--- src/rtl/soduku_board_loader.sv ---
// Sudoku board loader: assembles a streamed sequence of BCD cells into the packed
// board bus for the solver, with cursor tracking, backspace, clear and a valid/ack handoff.
module soduku_board_loader #(
  parameter int unsigned GRID_SIZE = 9,
  parameter int unsigned CELL_W    = 4
) (
  input  logic                                  clk_in,
  input  logic                                  reset_in,
  input  logic [CELL_W-1:0]                     digit_in,
  input  logic                                  digit_valid_in,
  output logic                                  digit_ready_out,
  input  logic                                  back_in,
  input  logic                                  clear_in,
  output logic [CELL_W*GRID_SIZE*GRID_SIZE-1:0] board_out,
  output logic                                  board_valid_out,
  input  logic                                  board_ack_in,
  output logic [3:0]                            row_out,
  output logic [3:0]                            col_out,
  output logic                                  bad_digit_out
);

  localparam int unsigned NCELLS  = GRID_SIZE * GRID_SIZE;
  localparam int unsigned LAST    = NCELLS - 1;
  localparam int unsigned BOARD_W = CELL_W * NCELLS;
  localparam int unsigned CUR_W   = 7;
  localparam int unsigned RC_W    = 4;
  localparam int unsigned IDX_W   = $clog2(BOARD_W);

  typedef enum logic {S_LOAD, S_DONE} state_t;

  state_t               state, state_nxt;
  logic [CUR_W-1:0]     cursor, cursor_nxt;
  logic [BOARD_W-1:0]   board_nxt;
  logic [RC_W-1:0]      row_nxt, col_nxt;
  logic                 valid_nxt, bad_nxt;
  logic                 accept, digit_ok, at_last, at_first;
  logic [IDX_W-1:0]     wr_lsb, bk_lsb;

  assign digit_ready_out = (state == S_LOAD) & ~clear_in & ~back_in;
  assign accept          = digit_valid_in & digit_ready_out;
  assign digit_ok        = (digit_in <= CELL_W'(9));
  assign at_last         = (cursor == CUR_W'(LAST));
  assign at_first        = (cursor == '0);
  // Cell i sits at bits [CELL_W*(LAST-i) +: CELL_W]; backspace targets cell cursor-1.
  assign wr_lsb          = IDX_W'(CELL_W * (LAST - 32'(cursor)));
  assign bk_lsb          = IDX_W'(CELL_W * (NCELLS - 32'(cursor)));

  always_ff @(posedge clk_in or posedge reset_in) begin
    if (reset_in) state <= S_LOAD;
    else          state <= state_nxt;
  end

  always_comb begin
    state_nxt = state;
    if (clear_in) begin
      state_nxt = S_LOAD;
    end else begin
      case (state)
        S_LOAD: if (accept && digit_ok && at_last) state_nxt = S_DONE;
        S_DONE: if (board_ack_in) state_nxt = S_LOAD;
        default: state_nxt = S_LOAD;
      endcase
    end
  end

  // Next values for the registered board, cursor and status outputs.
  always_comb begin
    board_nxt  = board_out;
    cursor_nxt = cursor;
    row_nxt    = row_out;
    col_nxt    = col_out;
    valid_nxt  = board_valid_out;
    bad_nxt    = 1'b0;
    if (clear_in) begin
      board_nxt  = '0;
      cursor_nxt = '0;
      row_nxt    = '0;
      col_nxt    = '0;
      valid_nxt  = 1'b0;
    end else if (state == S_LOAD) begin
      if (back_in) begin
        if (!at_first) begin
          cursor_nxt                  = cursor - CUR_W'(1);
          board_nxt[bk_lsb +: CELL_W] = '0;
          if (col_out == '0) begin
            col_nxt = RC_W'(GRID_SIZE - 1);
            row_nxt = row_out - RC_W'(1);
          end else begin
            col_nxt = col_out - RC_W'(1);
          end
        end
      end else if (accept) begin
        if (digit_ok) begin
          board_nxt[wr_lsb +: CELL_W] = digit_in;
          if (at_last) begin
            cursor_nxt = '0;
            row_nxt    = '0;
            col_nxt    = '0;
            valid_nxt  = 1'b1;
          end else begin
            cursor_nxt = cursor + CUR_W'(1);
            if (col_out == RC_W'(GRID_SIZE - 1)) begin
              col_nxt = '0;
              row_nxt = row_out + RC_W'(1);
            end else begin
              col_nxt = col_out + RC_W'(1);
            end
          end
        end else begin
          bad_nxt = 1'b1;
        end
      end
    end else if (board_ack_in) begin
      cursor_nxt = '0;
      row_nxt    = '0;
      col_nxt    = '0;
      valid_nxt  = 1'b0;
    end
  end

  always_ff @(posedge clk_in or posedge reset_in) begin
    if (reset_in) begin
      board_out       <= '0;
      cursor          <= '0;
      row_out         <= '0;
      col_out         <= '0;
      board_valid_out <= 1'b0;
      bad_digit_out   <= 1'b0;
    end else begin
      board_out       <= board_nxt;
      cursor          <= cursor_nxt;
      row_out         <= row_nxt;
      col_out         <= col_nxt;
      board_valid_out <= valid_nxt;
      bad_digit_out   <= bad_nxt;
    end
  end

endmodule
--- config.mk ---
export PLATFORM = ihp-sg13g2
export DESIGN_NAME = soduku_board_loader
export DESIGN_NICKNAME = d
export VERILOG_FILES = /design/src/rtl/soduku_board_loader.sv
export SDC_FILE = /design/constraint.sdc
export NUM_CORES = 1
export LEC_CHECK = 0
export ABC_AREA = 1
export CORE_ASPECT_RATIO = 0.6
export CORE_MARGIN = 20
export CORE_UTILIZATION = 65
export CTS_CLUSTER_DIAMETER = 80
export CTS_CLUSTER_SIZE = 4
export DETAILED_ROUTE_END_ITERATION = 8
export DONT_BUFFER_PORTS = 1
export PLACE_DENSITY = 0.93
export SYNTH_ARGS = -nofsm -noshare
export SYNTH_HDL_FRONTEND = slang
export SYNTH_SLANG_ARGS = --single-unit
--- constraint.sdc ---
create_clock -name clk_in -period 15.3 [get_ports clk_in]
set_input_delay 0.765 -clock clk_in [delete_from_list [all_inputs] [get_ports clk_in]]
set_output_delay 0.765 -clock clk_in [all_outputs]
set_load 0.01 [all_outputs]
==> results by group, run 1 <==
STA
  • Max-fanout violation count: 1
  • Worst Skew: approximately 13 ps
  • Slew Viols, Final: 0
  • Part of the cycle the worst path needs: 18.9%
  • Worst rel slew slack: about 69%
  • Worst-margin pin slew: slightly below 800 ps
  • Finish-stage setup viols: 0
  • Final worst slack: 12400 ps
  • Final Hold Vio Count: 0
  • Tmin final: between 2000 and 3000 ps
  • TNS Setup: 0 ps
  • RSZ-0062 raised after global routing: no
  • Fmax: roughly 350 MHz
  • Hold WS: ~320 ps

Run status
  • Failing checks: fanout limit
  • Status: finished, violations left

Clock tree
  • Hold-fix buffer count after cts: 0
  • Total CTS buffers: ~100
  • # resized after CTS: 0
  • CTS root buf: buf_16
  • TritonCTS clock tree: built
  • Clock Sinks: between 300 and 400
  • Later-pin clock latency in the skew report: approximately 330 ps
  • CTS Buffer Depth: 3
  • Buffer count from post-CTS setup fixing: 0
  • H-Tree Depth: 4
  • Worst-path clk slew: 20 ps

Global routing
  • Number of global-route vias before repair: about 16000
  • Initial antenna violation count: 0
  • Pin count of the biggest net entering global routing: 17
  • First-pass GRT wire length: roughly 130000 µm
  • Gr ovfl total: 0
  • GRT Resource Usage Total: between 10% and 20%

Worst setup path
  • Max stage delay on crit path: between 400 and 500 ps
  • Crit path arrival time: around 3100 ps
  • Slowest cell on the critical path: nand3_1
  • Worst R2R Start: cursor[2]$_DFFE_PP0P_
  • Most used cell, CP: buf_1
  • CP max FO: 8
  • Critical Path, Cell by Cell: nor2_2, nand2_2, buf_1, nand2_2, nand2_2, nand2_1, nand3_1, nand3_1, nor2_2, buf_1, buf_1, buf_1, buf_1, buf_1, nand3_1, o21ai_1
  • Required @ worst endpoint: between 15000 and 20000 ps
  • R2R setup slack: approximately 12000 ps
  • WS Path Type: reg2reg
  • Worst r2r path cells: 16
  • Setup crit start kind: flop
  • Worst r2r dst: board_out[64]$_DFFE_PP0P_
  • Critical Path Sink Type: flop

Synthesis
  • Post-synth net total: between 2000 and 2500
  • Yosys top cell by area: dfrbpq_1
  • Mapped Area: 33400 µm²
  • Syn avg cell area: 15.0 µm²
  • Xor/xnor cell area share of the yosys netlist: 0.348%
  • Top post-synthesis cells by area: dfrbpq_1 50%, nand2_1 8.6%, o21ai_1 7.4%
  • Post-synthesis compound-gate area fraction: between 10% and 20%
  • Distinct cells, synth: 32
  • Simple-Gate Fraction of Synth Area: roughly 25%
  • Post-synthesis sequential area ratio: around 50%
  • Largest family of logic cells by synthesized area: simple AND/OR/NAND/NOR gates
  • Synth Instances: approximately 2200
  • Mux contribution to synthesized area: 1.96%
  • Yosys reg bits: 342
  • Top FF cell, synth: dfrbpq_1
  • Cell with the most instances after synthesis: nand2_1
  • Synth top area share: between 50% and 60%
  • Synth cell count leaders: 394 x nand2_1, 342 x dfrbpq_1, 272 x o21ai_1
  • Yosys warns: 1

Die
  • IO Pins: around 350
  • Tapcells: 0
  • Placeable Area: between 40000 and 50000 µm²
  • Width of the die: 332 µm
  • Initial Util: around 67%
  • Chip Height: ~220 µm
  • DIE AREA: 71600 µm²
  • Row Count: between 40 and 50

Worst hold path
  • Hold depth: 2
  • Hold crit path type: reg2reg
  • Hold path start: board_out[93]$_DFFE_PP0P_
  • Worst Hold Path EP: board_out[93]$_DFFE_PP0P_

Job
  • # Max-Cap Violations: 0

Place
  • Final GP Congestion: around 0.62
  • IO buf count: 0
  • DP HPWL: 68600 µm
  • Pre-CTS WS: 12360 ps

Power
  • Net Sw Power: ~740 µW
  • Pwr/cell area: between 80 and 90 nW/µm²
  • Clk pwr share: 46.3%
  • Int Power: around 2.4 mW
  • Gate power share: a little over an eighth
  • Switch share: about a quarter
  • Worst VDD drop: roughly 1.5 mV
  • LEAKAGE: between 1000 and 1500 nW
  • Flop pwr share: 40.7%
  • Power, Total: 3.14 mW

Route
  • First-pass iteration count of the detailed router: 5
  • Drt wl/cell: approximately 40 µm
  • Residual DRC: 0
  • Via density: 7.53
  • DRT antenna net count: 0
  • Routed vias: 17560
  • WL final: about 93000 µm
  • Initial DRC Count: between 1500 and 2000

Cells and area
  • Util after Layout: between 70% and 80%
  • Nets: between 2000 and 2500
  • # diodes: 0
  • Fraction of final layout cells sized beyond drive strength 1: 11.1%
  • Area grow syn2layout: 12.5%
-- worst max path at each step --
stage	from	slack (ps)	cells after the start	endpoint
after floorplan	reset_in	8570	1	bad_digit_out$_DFF_PP0_
after global placement	back_in	12480	9	board_out[216]$_DFFE_PP0P_
after detailed placement	back_in	12360	9	board_out[194]$_DFFE_PP0P_
after CTS	cursor[2]$_DFFE_PP0P_	12540	16	board_out[64]$_DFFE_PP0P_
after global routing	cursor[2]$_DFFE_PP0P_	12160	16	board_out[64]$_DFFE_PP0P_
final	cursor[2]$_DFFE_PP0P_	12400	16	board_out[64]$_DFFE_PP0P_
-- placed cells by master (no fill, tap or decap), drive strengths merged --
| cell type | n |
|---|---|
| nor2 | 187 |
| and2 | 14 |
| and4 | 1 |
| mux2 | 36 |
| xnor2 | 8 |
| nand3 | 197 |
| nor3 | 102 |
| a22oi | 9 |
| nor2b | 11 |
| buf | 290 |
| nand4 | 14 |
| a221oi | 5 |
| a21o | 1 |
| nand2b | 17 |
| o21ai | 272 |
| a21oi | 102 |
| dfrbpq | 342 |
| inv | 260 |
| nand3b | 4 |
| nand2 | 460 |
-- critical path, delay by kind of cell (launching register included) --
family | cells | cell delay (ps)
AO/OA/AOI/OAI | 1 | 80
buffers and inverters | 6 | 1120
flip-flops | 1 | 270
AND/OR/NAND/NOR | 9 | 1280
-- power groups by stage --
| stage | clock network, mW | logic [mW] | registers [mW] |
|---|---|---|---|
| 2_1_floorplan | 0 | 0.339 | 1.29 |
| 3_3_place_gp | 0 | 0.363 | 1.29 |
| 4_1_cts | 1.45 | 0.389 | 1.28 |
| 3_5_place_dp | 0 | 0.377 | 1.29 |
| 5_1_grt | 1.49 | 0.430 | 1.28 |
| 6_report | 1.46 | 0.408 | 1.28 |
-- registers in the layout (all words and copies together), names as in the netlist --
| register | count |
|---|---|
| board_out | 324 |
| cursor | 7 |
| col_out | 4 |
| row_out | 4 |
| bad_digit_out | 1 |
| board_valid_out | 1 |
| state | 1 |
-- per-layer routing --
metal / GRT usage (%) / routed length [µm] / vias up
Metal5: 0.464 / 1320 / -
Metal4: 1.74 / 9470 / 110
Metal2: 39.7 / 41400 / 8383
Metal3: 26.1 / 41300 / 1432
Metal1: - / - / 7635
-- cell type report --
| class | instances | area [µm²] |
|---|---|---|
| Multi-Input combinational cell | 1440 | 12800 |
| Clock buffer | 113 | 5130 |
| Clock inverter | 1 | 7.26 |
| Sequential cell | 342 | 16800 |
| Fill cell | 1874 | 12100 |
| Inverter | 259 | 1560 |
| Timing Repair Buffer | 177 | 1280 |
-- stage by stage --
step,area [µm²],std cells
after floorplan,33400,2219
after global placement,32400,2218
after detailed placement,32400,2218
after CTS,37500,2332
after global routing,37500,2332
final,37500,2332
-- cells by family after synthesis --
family                 count (synthesis)
multiplexers                          36
flip-flops                           342
buffers and inverters                437
AND/OR/NAND/NOR                     1007
AO/OA/AOI/OAI                        389
XOR/XNOR                               8
Note: power is estimated with default switching activity, not from simulation.
==> run 2: changes to the inputs <==
- ABC_AREA: 1 -> 0
- CORE_UTILIZATION: 65 -> 57
- PLACE_DENSITY: 0.93 -> 0.87
- clock period: 15.3 -> 2.39 ns (I/O delays scaled with it)
==> run 2 against run 1 <==
Compared with the run above: the flow finishes with violations (hold timing, fanout limit); power grew to 6.5 times the previous value; combinational power grew to 7.2 times the previous value; critical path depth down 9.
==> results by group, run 2 <==
Clock tree
  • Later-pin clock latency in the skew report: 330 ps (about the same)
  • CTS root buf: buf_16
  • Hold-fix buffer count after cts: 7 (+7)
  • # resized after CTS: 0 (unchanged)
  • H-Tree Depth: 4 (unchanged)
  • Buffer count from post-CTS setup fixing: 0 (unchanged)
  • Worst-path clk slew: 20 ps (about the same)
  • TritonCTS clock tree: built
  • Total CTS buffers: 103 (unchanged)
  • CTS Buffer Depth: 3 (unchanged)
  • Clock Sinks: 342 (unchanged)

Worst setup path
  • Max stage delay on crit path: 540 ps (+110 ps)
  • Crit path arrival time: 2320 ps (-760 ps)
  • Critical Path Sink Type: flop
  • WS Path Type: reg2reg
  • Buf/Inv on CP: 3 (-3)
  • Slowest cell on the critical path: nand2_1
  • Critical Path, Cell by Cell: buf_1, nor3_1, nand2_1, buf_1, buf_1, nor2_1, mux2_1
  • Required @ worst endpoint: 2600 ps (-12890 ps)
  • CP max FO: 8 (unchanged)
  • Most used cell, CP: buf_1
  • Setup crit start kind: flop
  • CP top delay family: simple AND/OR/NAND/NOR gates

STA
  • Final worst slack: 276 ps (-12130 ps)
  • Hold WS: -4.83 ps (-325 ps)
  • Fmax: 473 MHz (+37%)
  • Worst rel slew slack: 75.3% (+6.0 points)
  • RSZ-0062 raised after global routing: no
  • Slew Viols, Final: 0 (unchanged)
  • Part of the cycle the worst path needs: 88.5% (+70 points)
  • Worst-margin pin slew: 620 ps (-151 ps)
  • Finish-stage setup viols: 0 (unchanged)
  • TNS Setup: 0 ps (unchanged)
  • Final Hold Vio Count: 2 (+2)
  • Tmin final: 2110 ps (-783 ps)
  • Max-fanout violation count: 1 (unchanged)
  • Worst Skew: 28.6 ps (+15.3 ps)

Die
  • Row Count: 48 (+6.7%)
  • Chip Height: 227 µm (+5.3%)
  • Initial Util: 58.8% (-8.4 points)
  • Tapcells: 0 (unchanged)
  • DIE AREA: 79700 µm² (+11%)
  • Placeable Area: 56400 µm² (+14%)
  • IO Pins: 345 (unchanged)
  • Width of the die: 351 µm (+5.7%)

Cells and area
  • Reg with most FFs: board_out
  • Nets: 1869 (-20%)
  • Fill count: 2456 (+31%)
  • Top flop regs: board_out x324, cursor x7
  • # diodes: 0 (unchanged)
  • Max reg flops: 324 (unchanged)
  • Register area: 16800 µm² (unchanged)
  • Most frequent cells in the layout: 342 x dfrbpq_1, 309 x mux2_1, 298 x nor2_1
  • Area grow syn2layout: 12.2%
  • Multi-input combinational cell area: 13600 µm² (+6.1%)
  • Fraction of final layout cells sized beyond drive strength 1: 11.0% (-0.13 points)
  • Most common cell after layout, fill and taps aside: dfrbpq_1
  • Final std cells w/o fill: 1868 (-20%)

Global routing
  • Gr ovfl total: 0 (unchanged)
  • First-pass GRT wire length: 122000 µm (-8.9%)
  • Number of global-route vias before repair: 14147 (-14%)
  • GRT Resource Usage Total: 13.6% (-2.9 points)
  • Initial antenna violation count: 0 (unchanged)
  • Pin count of the biggest net entering global routing: 77 (+60)

Job
  • # Max-Cap Violations: 0 (unchanged)

Synthesis
  • Cell with the most instances after synthesis: dfrbpq_1
  • Yosys top cell by area: dfrbpq_1
  • Synth Instances: 1794 (-19%)
  • Yosys warns: 1 (unchanged)
  • Yosys reg bits: 342 (unchanged)
  • Post-synthesis sequential area ratio: 50.5% (+0.29 points)
  • Syn avg cell area: 18.5 µm² (+23%)
  • Post-synth net total: 1804 (-19%)
  • Synth top area share: 50.5% (+0.29 points)
  • Distinct cells, synth: 38 (+19%)
  • Synth cell count leaders: 342 x dfrbpq_1, 309 x mux2_1, 298 x nor2_1
  • Mapped Area: 33200 µm² (-0.57%)
  • Top FF cell, synth: dfrbpq_1
  • Top post-synthesis cells by area: dfrbpq_1 51%, mux2_1 17%, nor2_1 6.5%

Power
  • Pwr/cell area: 548 nW/µm² (+550%)
  • LEAKAGE: 1510 nW (+40%)
  • Worst VDD drop: 16.4 mV (+1000%)

Run status
  • Status: finished, violations left
  • Failing checks: hold timing, fanout limit

Place
  • Final GP Congestion: 0.570 (-7.5%)
  • IO buf count: 0 (unchanged)
  • DP HPWL: 64700 µm (-5.7%)
  • Pre-CTS WS: 390 ps (-11970 ps)
  • Inst Count DP: 1746 (-21%)

Route
  • DRT antenna net count: 0 (unchanged)
  • Via density: 7.55 (+0.29%)
  • WL final: 85100 µm (-9.0%)
  • Drt wl/cell: 45.6 µm (+14%)
  • Routed vias: 14107 (-20%)
  • Residual DRC: 0 (unchanged)
  • Initial DRC Count: 1040 (-45%)
  • First-pass iteration count of the detailed router: 5 (unchanged)

Worst hold path
  • Hold crit path type: in2reg
==> run 2: changes by cell type in the layout (fill, tap and decap cells not counted), moves of 26 or more <==
cell / delta
nor2_1: +132
mux2_1: +273
a21oi_2: +35
nand2_1: -335
a21oi_1: -26
nand4_1: +36
nand2_2: -64
nand3_1: -172
inv_1: -183
o21ai_1: -170
==> run 2: path summary, 6_finish.rpt <==
| check | from | slack, ps | depth (start not counted) | to |
|---|---|---|---|---|
| worst min register to register | board_out[221]$_DFFE_PP0P_ | 340 | 2 | board_out[221]$_DFFE_PP0P_ |
| min in group asynchronous | reset_in | 170 | 2 | board_out[210]$_DFFE_PP0P_ |
| worst min-delay path | clear_in | -5 | 2 | state$_DFF_PP0_ |
| worst max register to register | cursor[6]$_DFFE_PP0P_ | 280 | 7 | board_out[315]$_DFFE_PP0P_ |
| max in group asynchronous | reset_in | 1570 | 5 | board_out[206]$_DFFE_PP0P_ |
| worst max-delay path | cursor[6]$_DFFE_PP0P_ | 280 | 7 | board_out[315]$_DFFE_PP0P_ |
==> run 2: logic make-up (layout without fill, tap and decap cells) <==
group | after synthesis | after routing | synth area share (%)
AO/OA/AOI/OAI | 234 | 234 | 7.38
multiplexers | 310 | 310 | 17.0
AND/OR/NAND/NOR | 629 | 629 | 16.5
buffers and inverters | 275 | 349 | 8.51
flip-flops | 342 | 342 | 50.5
XOR/XNOR | 4 | 4 | 0.175
==> run 2: worst reg2reg max path: cells and delay by family, from the launching register on <==
family / cells / stage delay [ps]
buffers and inverters: 3 / 550
DFF: 1 / 210
muxes: 1 / 130
and+or+nand+nor: 3 / 1100
==> run 2: area by class of cell <==
| cell class | count | area share [%] |
|---|---|---|
| clock buffer | 113 | 13.8 |
| timing repair buffer | 192 | 4.03 |
| sequential | 342 | 45.0 |
| clock inverter | 1 | 0.0195 |
| inverter | 43 | 0.644 |
| multi-input combinational | 1177 | 36.5 |
==> run 2: metal layers <==
| layer | vias to the layer above | wire [µm] | track usage, % |
|---|---|---|---|
| Metal2 | 6888 | 38800 | 30.2 |
| Metal5 | - | 259 | 0 |
| Metal4 | 33 | 3970 | 0.475 |
| Metal1 | 6497 | - | - |
| Metal3 | 689 | 42100 | 24.3 |
==> run 2: report_power, final <==
| part | internal [mW] | total (mW) | switching [mW] |
|---|---|---|---|
| combinational | 0.970 | 2.94 | 1.97 |
| clock | 6.83 | 9.27 | 2.44 |
| sequential | 7.99 | 8.16 | 0.176 |
| total | 15.8 | 20.4 | 4.59 |
==> run 2: stage by stage <==
step	utilization (%)	instance area, µm²	total power [mW]	hold WS, ps
finish	65.9	37200	20.4	-4.83
detailed placement	56.6	31900	11.0	221
floorplan	-	33200	10.8	211
global route	65.9	37200	20.8	0.0878
global placement	56.6	31900	10.9	226
CTS	65.9	37200	20.3	7.31
